**src/rtl/input_port_reader.sv**
```systemverilog
`default_nettype none
// ============================================================================
//  Module      : input_port_reader
//  Description : Consumer side of a router input buffer. Pops 16-bit flits
//                (one-cycle read latency), XY-routes the head flit, requests
//                the output port from the switch allocator and streams the
//                packet to the crossbar over valid/ready, releasing the port
//                after the tail flit.
//  Revision    : 1.0 - initial release
// ============================================================================
module input_port_reader #(
    parameter int X_ID = 0,
    parameter int Y_ID = 0
) (
    input  logic        clk,
    input  logic        reset,
    input  logic        buf_empty_i,
    output logic        buf_read_o,
    input  logic        buf_valid_i,
    input  logic [15:0] buf_data_i,
    output logic        req_o,
    output logic [4:0]  req_port_o,
    input  logic        grant_i,
    output logic        out_valid_o,
    output logic [15:0] out_data_o,
    input  logic        out_ready_i,
    output logic        release_o,
    output logic        drop_o
);

    localparam logic [1:0] c_x_id       = 2'(X_ID);
    localparam logic [1:0] c_y_id       = 2'(Y_ID);
    localparam logic [4:0] c_PORT_LOCAL = 5'b00001;
    localparam logic [4:0] c_PORT_NORTH = 5'b00010;
    localparam logic [4:0] c_PORT_EAST  = 5'b00100;
    localparam logic [4:0] c_PORT_SOUTH = 5'b01000;
    localparam logic [4:0] c_PORT_WEST  = 5'b10000;

    typedef enum logic [1:0] {
        ST_IDLE = 2'd0,
        ST_REQ  = 2'd1,
        ST_FWD  = 2'd2
    } state_t;

    state_t      state_q;
    logic [4:0]  req_port_q;
    logic        tail_seen_q;
    logic        inflight_q;

    // Two-entry skid queue
    logic [15:0] qdata_q [2];
    logic [15:0] qdata_d [2];
    logic        rd_ptr_q, rd_ptr_d;
    logic        wr_ptr_q, wr_ptr_d;
    logic [1:0]  count_q,  count_d;

    logic [15:0] w_q_head;
    logic        w_arr_head;
    logic        w_arr_last;
    logic        w_enq;
    logic        w_fwd_valid;
    logic        w_xfer;
    logic        w_release;
    logic        w_drop;
    logic        w_read;
    logic [2:0]  w_occ;
    logic [4:0]  w_route;

    // Type bit 14 marks a head (01/11); bit 15 marks a packet end (10/11)
    assign w_arr_head  = buf_valid_i &  buf_data_i[14];
    assign w_arr_last  = buf_valid_i &  buf_data_i[15];
    assign w_q_head    = qdata_q[rd_ptr_q];
    assign w_fwd_valid = (state_q == ST_FWD) && (count_q != 2'd0);
    assign w_xfer      = w_fwd_valid & out_ready_i;
    assign w_release   = w_xfer & w_q_head[15];
    assign w_drop      = (state_q == ST_IDLE) & buf_valid_i & ~buf_data_i[14];
    // In IDLE only a head may enter; stray body/tail flits are discarded
    assign w_enq       = buf_valid_i & ((state_q != ST_IDLE) | buf_data_i[14]);
    // Occupancy plus in-flight read, with a same-cycle transfer freeing a slot
    assign w_occ       = {1'b0, count_q} + {2'b0, inflight_q} - {2'b0, w_xfer};

    // XY routing: X dimension resolved first, then Y, else local delivery
    always_comb begin
        w_route = c_PORT_LOCAL;
        if (buf_data_i[13:12] > c_x_id) begin
            w_route = c_PORT_EAST;
        end else if (buf_data_i[13:12] < c_x_id) begin
            w_route = c_PORT_WEST;
        end else if (buf_data_i[11:10] > c_y_id) begin
            w_route = c_PORT_NORTH;
        end else if (buf_data_i[11:10] < c_y_id) begin
            w_route = c_PORT_SOUTH;
        end
    end

    // Read gating: one outstanding head in IDLE, bounded prefetch otherwise
    always_comb begin
        w_read = 1'b0;
        if (state_q == ST_IDLE) begin
            w_read = !buf_empty_i && (count_q == 2'd0) && !inflight_q;
        end else begin
            w_read = !buf_empty_i && !tail_seen_q && (w_occ < 3'd2) && !w_arr_last;
        end
    end

    // Queue next-state: write at wr_ptr, pop at rd_ptr on a crossbar transfer
    always_comb begin
        qdata_d  = qdata_q;
        wr_ptr_d = wr_ptr_q;
        rd_ptr_d = rd_ptr_q;
        count_d  = count_q;
        if (w_enq) begin
            qdata_d[wr_ptr_q] = buf_data_i;
            wr_ptr_d          = ~wr_ptr_q;
        end
        if (w_xfer) begin
            rd_ptr_d = ~rd_ptr_q;
        end
        count_d = count_q + {1'b0, w_enq} - {1'b0, w_xfer};
    end

    // Queue storage and pointers
    always_ff @(posedge clk or negedge reset) begin
        if (!reset) begin
            qdata_q[0] <= '0;
            qdata_q[1] <= '0;
            wr_ptr_q   <= 1'b0;
            rd_ptr_q   <= 1'b0;
            count_q    <= 2'd0;
        end else begin
            qdata_q    <= qdata_d;
            wr_ptr_q   <= wr_ptr_d;
            rd_ptr_q   <= rd_ptr_d;
            count_q    <= count_d;
        end
    end

    // In-flight marker: data returns exactly one cycle after the read
    always_ff @(posedge clk or negedge reset) begin
        if (!reset) begin
            inflight_q <= 1'b0;
        end else begin
            inflight_q <= buf_read_o;
        end
    end

    // Packet state machine with latched route and tail tracking
    always_ff @(posedge clk or negedge reset) begin
        if (!reset) begin
            state_q     <= ST_IDLE;
            req_port_q  <= 5'b00000;
            tail_seen_q <= 1'b0;
        end else begin
            case (state_q)
                ST_IDLE: begin
                    if (w_arr_head) begin
                        state_q     <= ST_REQ;
                        req_port_q  <= w_route;
                        tail_seen_q <= buf_data_i[15];
                    end
                end
                ST_REQ: begin
                    if (w_arr_last) begin
                        tail_seen_q <= 1'b1;
                    end
                    if (grant_i) begin
                        state_q <= ST_FWD;
                    end
                end
                ST_FWD: begin
                    if (w_release) begin
                        state_q     <= ST_IDLE;
                        req_port_q  <= 5'b00000;
                        tail_seen_q <= 1'b0;
                    end else if (w_arr_last) begin
                        tail_seen_q <= 1'b1;
                    end
                end
                default: begin
                    state_q <= ST_IDLE;
                end
            endcase
        end
    end

    // Input-dependent outputs are forced low while reset is held
    assign buf_read_o  = w_read & reset;
    assign drop_o      = w_drop & reset;
    assign req_o       = (state_q == ST_REQ);
    assign req_port_o  = req_port_q;
    assign out_valid_o = w_fwd_valid;
    assign out_data_o  = w_fwd_valid ? w_q_head : 16'h0000;
    assign release_o   = w_release;

endmodule
`default_nettype wire

```
**config.mk**
```make
export PLATFORM = asap7
export DESIGN_NAME = input_port_reader
export DESIGN_NICKNAME = d
export VERILOG_FILES = /design/src/rtl/input_port_reader.sv
export SDC_FILE = /design/constraint.sdc
export NUM_CORES = 1
export LEC_CHECK = 0
export BUFFER_PORTS_ARGS = -buffer_cell BUFx2_ASAP7_75t_R
export CORE_MARGIN = 1.2
export CORE_UTILIZATION = 24
export CORNER = TC
export DETAILED_ROUTE_END_ITERATION = 10
export GPL_TIMING_DRIVEN = 0
export PLACE_DENSITY_LB_ADDON = 0.25
export SLEW_MARGIN = 20
export SYNTH_ARGS = -nofsm -noshare
export SYNTH_HDL_FRONTEND = slang
export SYNTH_SLANG_ARGS = --single-unit
```
**constraint.sdc**
```tcl
# times in ps, capacitances in fF
create_clock -name clk -period 230 [get_ports clk]
set_clock_uncertainty 20 [all_clocks]
set_input_delay 0 -clock clk [delete_from_list [all_inputs] [get_ports clk]]
set_output_delay 0 -clock clk [all_outputs]
set_load 2 [all_outputs]
```
Yosys cells after proc, flatten, opt, wreduce, memory -nomap -nowiden --
Index checks and enable logic that the tools add are counted.
Storage, ports and cells: flip-flop bits (word level) 45, word-level logic and storage cells 80
Cells by class: add/sub/neg operators 4, $lt $le $gt $ge 6, equal/unequal tests 5, mux-type cells 21, bitwise logic cells 15, reduce and logical (&&, ||, !) cells 20
Operators with widths (count):
- 2-to-1 mux 16 bit | 5
- bitwise mux 32 bit | 1
- demux 16 bit (select 1 bit) | 1
- 2-to-1 mux 5 bit | 3
- one-hot mux 5 bit (2 select lines) | 1
- bitwise AND 1 bit | 9
- 2-to-1 mux 2 bit | 4
- logical AND 1 bit | 7
- one-hot mux 2 bit (3 select lines) | 1
- AND reduction 3 bit | 2
- nonzero test 2 bit | 3
- greater-or-equal comparator 2 bit (second input constant) | 2
- greater-than comparator 2 x 1 -> 1 bit (second input constant) | 2
- zero test 1 bit | 4
- zero test 2 bit | 2
- 2-to-1 mux 1 bit | 4
- inequality test 2 bit (second input constant) | 2
- inverter 1 -> 2 bit | 2
- adder 2 x 1 -> 3 bit | 1
- less-than comparator 3 x 2 -> 1 bit (second input constant) | 1
- inverter 1 bit | 3
- one-hot mux 1 bit (3 select lines) | 1
- nonzero test 3 bit | 1
- subtractor 3 x 1 -> 3 bit | 1
- other kinds (8) | 8

Logic depth before layout (Yosys ltp) --
Gate-level depths: netlist (run 1).
depth in word-level cells 9, depth in mapped cells 6, mapped depth without buffers 4

Worst setup path before layout (run 1) --
OpenSTA, ideal clock, no wires.
kind reg-to-reg, from reg state_q[1], to reg inflight_q, library setup time 27.9 ps, arrival 218.5 ps, data required time 182.1 ps, setup slack -36.4 ps, cell stages (with the launch flop) 6, buffers on the path 1, period minus slack after synthesis 266.4 ps, cells stage by stage DFFASRHQNx1 -> INVx2 -> AND4x1 -> BUFx6f -> XNOR2x1 -> OA211x2
Between the ends: cells in the longest elaborated chain, start to end 9
Ends and longest elaborated chain:
- start, declared | RTL line 45 | state_t state_q;
- start signal, assigned | RTL line 150 | state_q <= ST_IDLE;
- start signal, assigned | RTL line 157 | state_q <= ST_REQ;
- start signal, assigned | RTL line 167 | state_q <= ST_FWD;
- == test 2 bit | RTL line 73 | assign w_fwd_valid = (state_q == ST_FWD) && (count_q != 2'd0);
- logical AND 1 bit | RTL line 73
- bitwise AND 1 bit | RTL line 74 | assign w_xfer = w_fwd_valid & out_ready_i;
- subtractor 3 x 1 -> 3 bit | RTL line 80 | assign w_occ = {1'b0, count_q} + {2'b0, inflight_q} - {2'b0, w_xfer};
- less-than comparator 3 x 2 -> 1 bit | RTL line 102 | w_read = !buf_empty_i && !tail_seen_q && (w_occ < 3'd2) && !w_arr_last;
- logical AND 1 bit (2 in a row) | RTL line 102
- 2-to-1 mux 1 bit * | RTL line 99 | if (state_q == ST_IDLE) begin
- bitwise AND 1 bit * | RTL line 187 | assign buf_read_o = w_read & reset;
- named net buf_read_o | RTL line 18 | output logic buf_read_o,
- end signal, assigned | RTL line 143 | inflight_q <= buf_read_o;
- end, declared | RTL line 48 | logic inflight_q;
Mark *: on every way through the listed nets, which the timed path passes. The rest lies on a longest branch. A chain may end at the register's enable or synchronous reset.

Worst setup path after layout (run 1) --
from reg count_q[0], to out buf_read_o
Between the ends: cells in the longest elaborated chain, start to end 9
Ends and longest elaborated chain:
- start, declared | RTL line 55 | logic [1:0] count_q, count_d;
- start signal, assigned | RTL line 134 | count_q <= count_d;
- nonzero test 2 bit | RTL line 73
- logical AND 1 bit | RTL line 73
- bitwise AND 1 bit | RTL line 74
- subtractor 3 x 1 -> 3 bit | RTL line 80
- less-than comparator 3 x 2 -> 1 bit | RTL line 102
- logical AND 1 bit (2 in a row) | RTL line 102
- 2-to-1 mux 1 bit * | RTL line 99
- bitwise AND 1 bit * | RTL line 187
- end, declared | RTL line 18
Mark *: on every way between the ends. The rest lies on a longest branch, timed or not.

==> results.yml, run 1 <==
synth:
  netlist_area_um2: 33.6
  synth_top_cell_area_share_pct: 48.6
  ys_seq_area_share_pct: 48.6
  synthDistinctLibCells: 30
  synth-simple-area-share_pct: 16.9
  synth_xor_area_share_pct: 2.48
  synth_compound_area_share_pct: 23.2
  synth_flop_cell: "DFFASRHQNx1"
  yosys_warnings: 1
  synth_top_cell_by_area: "DFFASRHQNx1"
  avgSynthCellArea_um2: 0.147
  async_reset_ff_share_pct: 100
  synth-seq-cells: 43
  ys_top_cells_by_area: "DFFASRHQNx1 (49%), NAND2x1 (9.1%), OA211x2 (7.0%), OA21x2 (5.8%), NOR2x1 (5.0%)"
  synth_comb_area_leader: "compound AO/OA/AOI/OAI gates"
  netlist_instances: 229
  yosys.area_share.adder_pct: 0
placement:
  place_area_um2: 41.3
  numPortBuffers: 45
  place_congestion: 0.522
  hpwlAfterDp_um: 538
  dp.cells: 403
status:
  violations: "negative hold slack, negative setup slack"
  status: "complete, but fails checks"
global_routing:
  grt_max_degree: 46
  grt_pass1_wl_mm: 1.31
  grt.total_usage_pct: 5.14
  first_global_vias: 2756
  overflow: 0
cells_and_area:
  fillers: 733
  nets: 457
  drive_gt1_share_pct: 58.0
  multi_input_area_um2: 15.6
  design_area_um2: 54.6
  area.growth.synth_to_final_pct: 62.8
  final-seq-area_um2: 16.3
  finalNonFillerCells: 522
  diodes: 0
floorplan:
  core.rowCount: 43
  core_area_um2: 137
  ios: 48
  die_w_um: 14.2
  die_h_um: 14.2
  start_util_pct: 24.6
  dieArea_um2: 202
flow_run:
  maxCapViolCount: 0
worst_setup_path:
  worstPathMaxFanout: 4
  cp_slowest_stage_delay_ps: 69
  cp-end-kind: "output port"
  crit_top_cell: "OA211x2"
  worstSetupPathType: "reg2out"
  cp_data_arrival_time_ps: 278
  cp_cell_sequence: "BUFx3 -> OA211x2 -> AO221x1 -> OA211x2 -> BUFx6f"
  cp_slowest_cell: "DFFASRHQNx1"
  crit_path_start_kind: "flip-flop"
  cp_data_required_time_ps: 210
detailed_routing:
  route.m4.wl_um: 59
  ant_nets: 0
  routed_wl_um: 856
  drc: 0
  drt_pass1_iterations: 3
  m3WireLength_um: 432
  vias: 2810
  dr.first_iter.drc_count: 86
  wl_m2_um: 344
  viasPerCell: 5.38
  wl_per_cell_um: 1.64
sta:
  setup_viol: 63
  setup_ws_ps: -68.4
  max_freq_ghz: 3.35
  fin_crit_ps: 298
  report.final.slew_viol_count: 0
  hold_viol: 3
  max-slew-margin-rel_pct: 36.7
  holdWs_ps: -2.78
  tightest_slew_ps: 203
  rsz0062_at_grt: "yes"
  period_share_pct: 130
clock_network:
  clk_pin_slew_ps: 26
  cts.sinks: 43
  cts_buffers: 5
  h-tree-depth: 2
  root_buffer: "BUFx4"
  clk_path_buf_depth: 2
  worstSkewPairLatency_ps: 57
  cts_tree: "built"
power:
  power_density_mw_per_mm2: 26800
  vdd_drop_max_mv: 5.70
  leakage_nw: 45.8
worst_hold_path:
  min_path_type: "in2async"
-- logic make-up (layout without fill, tap and decap cells) --
logic type | count (synthesis) | in the layout
xor gates and xnor gates | 5 | 5
DFF | 43 | 43
AOI/OAI and AO/OA | 70 | 70
buffers and inverters | 46 | 210
other | 2 | 45
and+or+nand+nor | 63 | 63
-- metal layers --
metal,track usage [%],share of wire [%],vias up
M3,10.8,50,117
M7,0,0,-
M1,-,-,1116
M2,11.4,40,1548
M5,1.17,2.2,0
M4,1.56,6.9,29
M6,0,0,0
-- sequential cells by signal, indices dropped and copies added (netlist names) --
name / cells
inflight_q: 1
wr_ptr_q: 1
tail_seen_q: 1
count_q: 2
qdata_q: 32
state_q: 2
rd_ptr_q: 1
req_port_o: 3
-- final timing paths --
path,from,to,slack [ps],cells past startpoint
max reg2reg,state_q[1]$_DFFE_PN0P_,qdata_q[8]$_DFFE_PN0P_,-53,7
min,reset,qdata_q[24]$_DFFE_PN0P_,-3,3
min reg2reg,qdata_q[30]$_DFFE_PN0P_,qdata_q[30]$_DFFE_PN0P_,39,1
max in group asynchronous,reset,qdata_q[8]$_DFFE_PN0P_,148,3
max,count_q[0]$_DFF_PN0_,buf_read_o,-68,5
min in group clk,grant_i,state_q[1]$_DFFE_PN0P_,3,7
-- worst max-delay path, delay by kind of cell, from the launching register on --
kind,cells,cell delay (ps)
compound gates,3,103
buf+inv,2,48
flops,1,69
-- power by group --
group	total, mW	internal, mW	switching (mW)
Combinational	0.834	0.480	0.354
Clock	0.169	0.0939	0.0747
Sequential	0.463	0.372	0.0908
-- what timing repair did --
item | 4_1_cts | 5_1_grt
gates resized for setup | 39 | 62
hold buffers | 75 | 3
pin swaps | 8 | 13
endpoints found under the setup margin | 62 | 62
gates cloned | 5 | 1
hold endpoints to repair | 85 | 44
setup buffers | 17 | 11
-- layout by cell type (no fill, tap or decap), drive strengths merged, types with 5 or more instances in the layout --
| cell | count |
|---|---|
| XNOR2 | 5 |
| AO21 | 19 |
| OA21 | 19 |
| BUF | 178 |
| DFFASRHQN | 43 |
| OA211 | 20 |
| NAND2 | 36 |
| INV | 32 |
| TIEHI | 43 |
| NOR2 | 19 |
-- Yosys cell counts, drive strengths merged (3+ instances only) --
cell,number
AND2,3
AO21,19
BUF,14
DFFASRHQN,43
INV,32
NAND2,36
NOR2,19
OA21,19
OA211,20
OAI22,3
XNOR2,5
-- per-stage QoR --
stage / total power [mW] / setup WS [ps] / TNS (ps) / util, %
after CTS: 1.33 / -69.5 / -2152 / 37.3
after global placement: 1.03 / -41.1 / -1441 / 30.2
after global routing: 1.52 / -78.1 / -2982 / 40.0
final: 1.46 / -68.4 / -2577 / 40.0
after floorplan: 0.920 / -35.9 / -486 / -
after detailed placement: 1.04 / -40.6 / -1431 / 30.2
-- cell type report --
cell class	instances	share of cell area (%)
buffer	14	3.20
clock buffer	8	2.05
inverter	32	2.69
multi-input combinational	138	28.6
sequential	43	29.8
tap	86	4.59
tie	45	3.60
timing repair buffer	156	25.4
No activity file was read; power rests on OpenSTA's default activity.
==> run 2, diff against run 1 <==
--- a/config.mk
+++ b/config.mk
@@ -7,11 +7,12 @@
 export LEC_CHECK = 0
 export BUFFER_PORTS_ARGS = -buffer_cell BUFx2_ASAP7_75t_R
 export CORE_MARGIN = 1.2
-export CORE_UTILIZATION = 24
+export CORE_UTILIZATION = 51
 export CORNER = TC
 export DETAILED_ROUTE_END_ITERATION = 10
 export GPL_TIMING_DRIVEN = 0
 export PLACE_DENSITY_LB_ADDON = 0.25
+export SETUP_SLACK_MARGIN = 30.0
 export SLEW_MARGIN = 20
 export SYNTH_ARGS = -nofsm -noshare
 export SYNTH_HDL_FRONTEND = slang
==> constraint.sdc (replaced) <==
# times in ps, capacitances in fF
create_clock -name clk -period 230 [get_ports clk]
set_clock_uncertainty 20 [all_clocks]
set_input_delay 0 -clock clk [delete_from_list [all_inputs] [get_ports clk]]
set_output_delay 0 -clock clk [all_outputs]
set_load 10 [all_outputs]
==> results.yml, run 2 (synthesis gave the netlist of run 1 again) <==
status:
  status: "complete, but fails checks"
  violations: "negative setup slack"
sta:
  holdWs_ps: 3.10
  hold_viol: 0
  max-slew-margin-rel_pct: 40.1
  setup_viol: 62
  max_freq_ghz: 3.19
  fin_crit_ps: 314
  rsz0062_at_grt: "yes"
  setup_ws_ps: -83.6
  report.final.slew_viol_count: 0
  fin_setup_tns_ps: -3056
  period_share_pct: 136
  tightest_slew_ps: 192
worst_setup_path:
  reg2reg_slack_ps: -56
  reg2reg_from: "state_q[1]$_DFFE_PN0P_"
  cp-end-kind: "output port"
  cp_data_arrival_time_ps: 294
  worstPathMaxFanout: 4
  worstSetupPathType: "reg2out"
  cp_data_required_time_ps: 210
  startpoint: "count_q[0]$_DFF_PN0_"
  r2r_cells: 7
  crit_path_start_kind: "flip-flop"
  worstSetupEndpoint: "buf_read_o"
  r2r_end: "qdata_q[8]$_DFFE_PN0P_"
cells_and_area:
  nets: 453
  drive_gt1_share_pct: 54.4
  layout_commonest_cell: "BUFx2"
  top_register: "qdata_q"
  largest_register_ffs: 32
  fillers: 281
  diodes: 0
  area.growth.synth_to_final_pct: 57.7
  final_cell_mix: "BUFx2 (106), DFFASRHQNx1 (43), TIEHIx1 (43), BUFx6f (37), NAND2x1 (33)"
placement:
  place_congestion: 0.540
  hpwlAfterDp_um: 459
  preCtsSetupSlack_ps: -52.8
  numPortBuffers: 45
detailed_routing:
  wl_per_cell_um: 1.69
  viasPerCell: 6.09
  route.m4.wl_um: 75
  drc: 0
  vias: 2982
  dr.first_iter.drc_count: 52
  routed_wl_um: 826
  ant_nets: 0
  wl_m2_um: 273
  drt_pass1_iterations: 4
  m3WireLength_um: 445
clock_network:
  clk_pin_slew_ps: 42
  h-tree-depth: 2
  cts_tree: "built"
  cts_buffers: 5
  root_buffer: "BUFx2"
  cts.sinks: 43
  worstSkewPairLatency_ps: 57
  clk_path_buf_depth: 2
global_routing:
  first_global_vias: 2732
  grt.total_usage_pct: 8.79
  grt_pass1_wl_mm: 1.25
  grt_max_degree: 46
  overflow: 0
floorplan:
  dieArea_um2: 111
  core.rowCount: 29
  die_h_um: 10.5
  ios: 48
  start_util_pct: 53.3
  die_w_um: 10.5
  core_area_um2: 63.0
power:
  p_int_mw: 0.892
  p_clk_share_pct: 7.9
  p_comb_share_pct: 62.6
  power_density_mw_per_mm2: 28900
  vdd_drop_max_mv: 7.23
  leakage_nw: 46.1
  p_sw_mw: 0.637
  p_sw_share_pct: 41.7
  seqPwrFrac_pct: 29.5
worst_hold_path:
  min_path_type: "in2reg"
flow_run:
  maxCapViolCount: 0
[run 2: layout make-up]
cell class | count | area, um2 | area share (%)
flip-flops and latches | 43 | 16.3 | 30.8
multi-input cells | 138 | 14.8 | 27.9
repair buffers | 152 | 14.1 | 26.6
tie cells | 45 | 1.97 | 3.72
plain buffers | 14 | 1.85 | 3.50
well taps | 58 | 1.69 | 3.20
inverters | 32 | 1.52 | 2.87
clock buffers | 6 | 0.569 | 1.07
clock inverters | 2 | 0.175 | 0.331
[run 2: through the flow]
step / power, mW / utilization, % / instance area (um2) / instances
after floorplan: 1.06 / - / 35.7 / 272
after global placement: 1.16 / 64.6 / 40.7 / 375
after detailed placement: 1.17 / 64.6 / 40.7 / 375
after CTS: 1.41 / 79.8 / 50.3 / 480
after global routing: 1.57 / 84.0 / 52.9 / 490
final: 1.53 / 84.0 / 52.9 / 490
[run 2: how the worst min path moves through the flow]
| stage | startpoint | endpoint | cells after the start |
|---|---|---|---|
| finish | buf_data_i[14] | qdata_q[14]$_DFFE_PN0P_ | 5 |
| detailed placement | grant_i | state_q[1]$_DFFE_PN0P_ | 3 |
| global route | buf_data_i[7] | qdata_q[23]$_DFFE_PN0P_ | 6 |
| CTS | reset | qdata_q[9]$_DFFE_PN0P_ | 1 |
| global placement | grant_i | state_q[1]$_DFFE_PN0P_ | 3 |
| floorplan | reset | count_q[0]$_DFF_PN0_ | 0 |
[run 2: what timing repair did]
| item | CTS | global route |
|---|---|---|
| setup buffers | 18 | 7 |
| cloned | 5 | 0 |
| setup endpoints to repair | 63 | 66 |
| hold endpoints to repair | 84 | 43 |
| resized for setup | 61 | 48 |
| hold buffers | 74 | 3 |
| pin swaps | 11 | 18 |
[run 2: routing by layer]
metal  share of wire, %  global-route usage (%)  vias to the layer above
M5                  3.8                    2.80                        0
M1                    -                       -                     1108
M3                   54                    18.7                      199
M6                    0                       0                        0
M7                    0                       0                        -
M2                   33                    18.9                     1641
M4                  9.1                    2.23                       34
[run 2: power by group through the flow]
stage,logic [mW],clock network (mW),registers [mW]
after floorplan,0.605,0,0.455
after global placement,0.701,0,0.462
after detailed placement,0.706,0,0.464
after CTS,0.846,0.121,0.446
after global routing,0.988,0.127,0.456
final,0.957,0.121,0.451
[run 2: critical path, stage by stage (launching register included)]
cell	delay, ps
DFFASRHQNx1	75
NAND2x1	23
AND4x1	36
BUFx6f	20
XNOR2x1	23
OA211x2	34
BUFx6f	24
==> run 3, diff against run 2 <==
==> constraint.sdc (replaced) <==
# times in ps, capacitances in fF
create_clock -name clk -period 230 [get_ports clk]
set_clock_uncertainty 20 [all_clocks]
set_input_delay 0 -clock clk [delete_from_list [all_inputs] [get_ports clk]]
set_output_delay 0 -clock clk [all_outputs]
set_load 2 [all_outputs]
==> results.yml, run 3 (synthesis gave the netlist of run 1 again) <==
floorplan:
  core_area_um2: 63.0
  start_util_pct: 53.3
  dieArea_um2: 111
  die_h_um: 10.5
  ios: 48
  die_w_um: 10.5
  core.rowCount: 29
detailed_routing:
  dr.first_iter.drc_count: 75
  routed_wl_um: 812
  drc: 0
  vias: 2923
  ant_nets: 0
  drt_pass1_iterations: 4
  viasPerCell: 5.93
  wl_per_cell_um: 1.65
sta:
  max-slew-margin-rel_pct: 37.8
  setup_viol: 63
  holdWs_ps: 0.903
  period_share_pct: 129
  rsz0062_at_grt: "yes"
  report.final.slew_viol_count: 0
  tightest_slew_ps: 199
  max_freq_ghz: 3.36
  hold_viol: 0
  fin_crit_ps: 298
  setup_ws_ps: -67.7
cells_and_area:
  fillers: 280
  diodes: 0
  final_cell_mix: "BUFx2 (111), DFFASRHQNx1 (43), TIEHIx1 (43), BUFx6f (37), NAND2x1 (33)"
  final-seq-area_um2: 16.3
  layout_commonest_cell: "BUFx2"
  top_register: "qdata_q"
  finalNonFillerCells: 493
  multi_input_area_um2: 15.2
  design_area_um2: 52.7
  area.growth.synth_to_final_pct: 57.0
  largest_register_ffs: 32
  drive_gt1_share_pct: 55.9
  nets: 456
  fin_util_pct: 83.6
clock_network:
  clk_path_buf_depth: 2
  cts_tree: "built"
  h-tree-depth: 2
  cts_buffers: 5
  root_buffer: "BUFx2"
  cts.sinks: 43
  worstSkewPairLatency_ps: 55
  clk_pin_slew_ps: 38
flow_run:
  maxCapViolCount: 0
placement:
  hpwlAfterDp_um: 465
  preCtsSetupSlack_ps: -35.5
  numPortBuffers: 45
  place_area_um2: 40.6
  dp.cells: 375
  place_congestion: 0.541
power:
  power_density_mw_per_mm2: 25900
  vdd_drop_max_mv: 6.49
  leakage_nw: 44.5
worst_setup_path:
  worstSetupPathType: "reg2out"
  worstPathMaxFanout: 4
  cp_data_arrival_time_ps: 278
  cp_data_required_time_ps: 210
  crit_path_start_kind: "flip-flop"
  cp-end-kind: "output port"
worst_hold_path:
  min_path_type: "in2async"
global_routing:
  grt_max_degree: 44
  overflow: 0
  grt_pass1_wl_mm: 1.24
  first_global_vias: 2643
  grt.total_usage_pct: 8.76
status:
  status: "complete, but fails checks"
  violations: "negative setup slack"
[run 3: per-layer routing]
| metal | share of wire (%) | wire (um) | vias to the layer above | track usage [%] |
|---|---|---|---|---|
| M1 | - | - | 1112 | - |
| M2 | 31 | 255 | 1585 | 18.8 |
| M3 | 54 | 435 | 191 | 18.7 |
| M4 | 10 | 85 | 35 | 2.12 |
| M5 | 4.4 | 36 | 0 | 2.88 |
| M6 | 0 | 0 | 0 | 0 |
| M7 | 0 | 0 | - | 0 |
[run 3: per-stage QoR]
step,setup TNS (ps),power (mW)
after floorplan,-554,0.921
after global placement,-1304,1.02
after detailed placement,-1344,1.03
after CTS,-2065,1.24
after global routing,-3130,1.41
final,-2711,1.36
[run 3: timing repair]
item | 4_1_cts | 5_1_grt
cloned | 5 | 1
pin swaps | 9 | 14
endpoints found under the hold margin | 84 | 0
setup endpoints to repair | 63 | 64
hold buffers | 77 | 0
gates resized for setup | 33 | 54
setup buffers | 16 | 11
[run 3: where the power goes]
group	internal [mW]	switching (mW)	total [mW]
Sequential	0.370	0.0854	0.456
Clock	0.0301	0.0724	0.103
Combinational	0.457	0.349	0.806
[run 3: cell type report]
cell class | instances | share of cell area, %
tap | 58 | 3.21
buffer | 14 | 3.27
clock inverter | 2 | 0.277
inverter | 32 | 2.77
tie | 45 | 3.74
clock buffer | 6 | 0.830
multi-input combinational | 138 | 28.9
timing repair buffer | 155 | 26.1
sequential | 43 | 30.9
[run 3: critical path, stage by stage, from the launching register on]
cell and delay, ps:
DFFASRHQNx1 72, NAND2x1 23, AND4x1 34, BUFx6f 20, XNOR2x1 23, OA211x2 31
BUFx3 20
[run 3: path summary, 6_finish.rpt]
check                                        start                      end  slack (ps)  depth (start not counted)
min reg2reg                qdata_q[30]$_DFFE_PN0P_  qdata_q[30]$_DFFE_PN0P_          37                          1
max in group asynchronous                    reset  qdata_q[24]$_DFFE_PN0P_         140                          4
max reg2reg                 state_q[0]$_DFFE_PN0P_  qdata_q[24]$_DFFE_PN0P_         -55                          8
min in group clk                    buf_data_i[14]  qdata_q[14]$_DFFE_PN0P_           7                          5
min                                          reset     count_q[1]$_DFF_PN0_         0.9                          4
max                           count_q[0]$_DFF_PN0_               buf_read_o         -68                          6
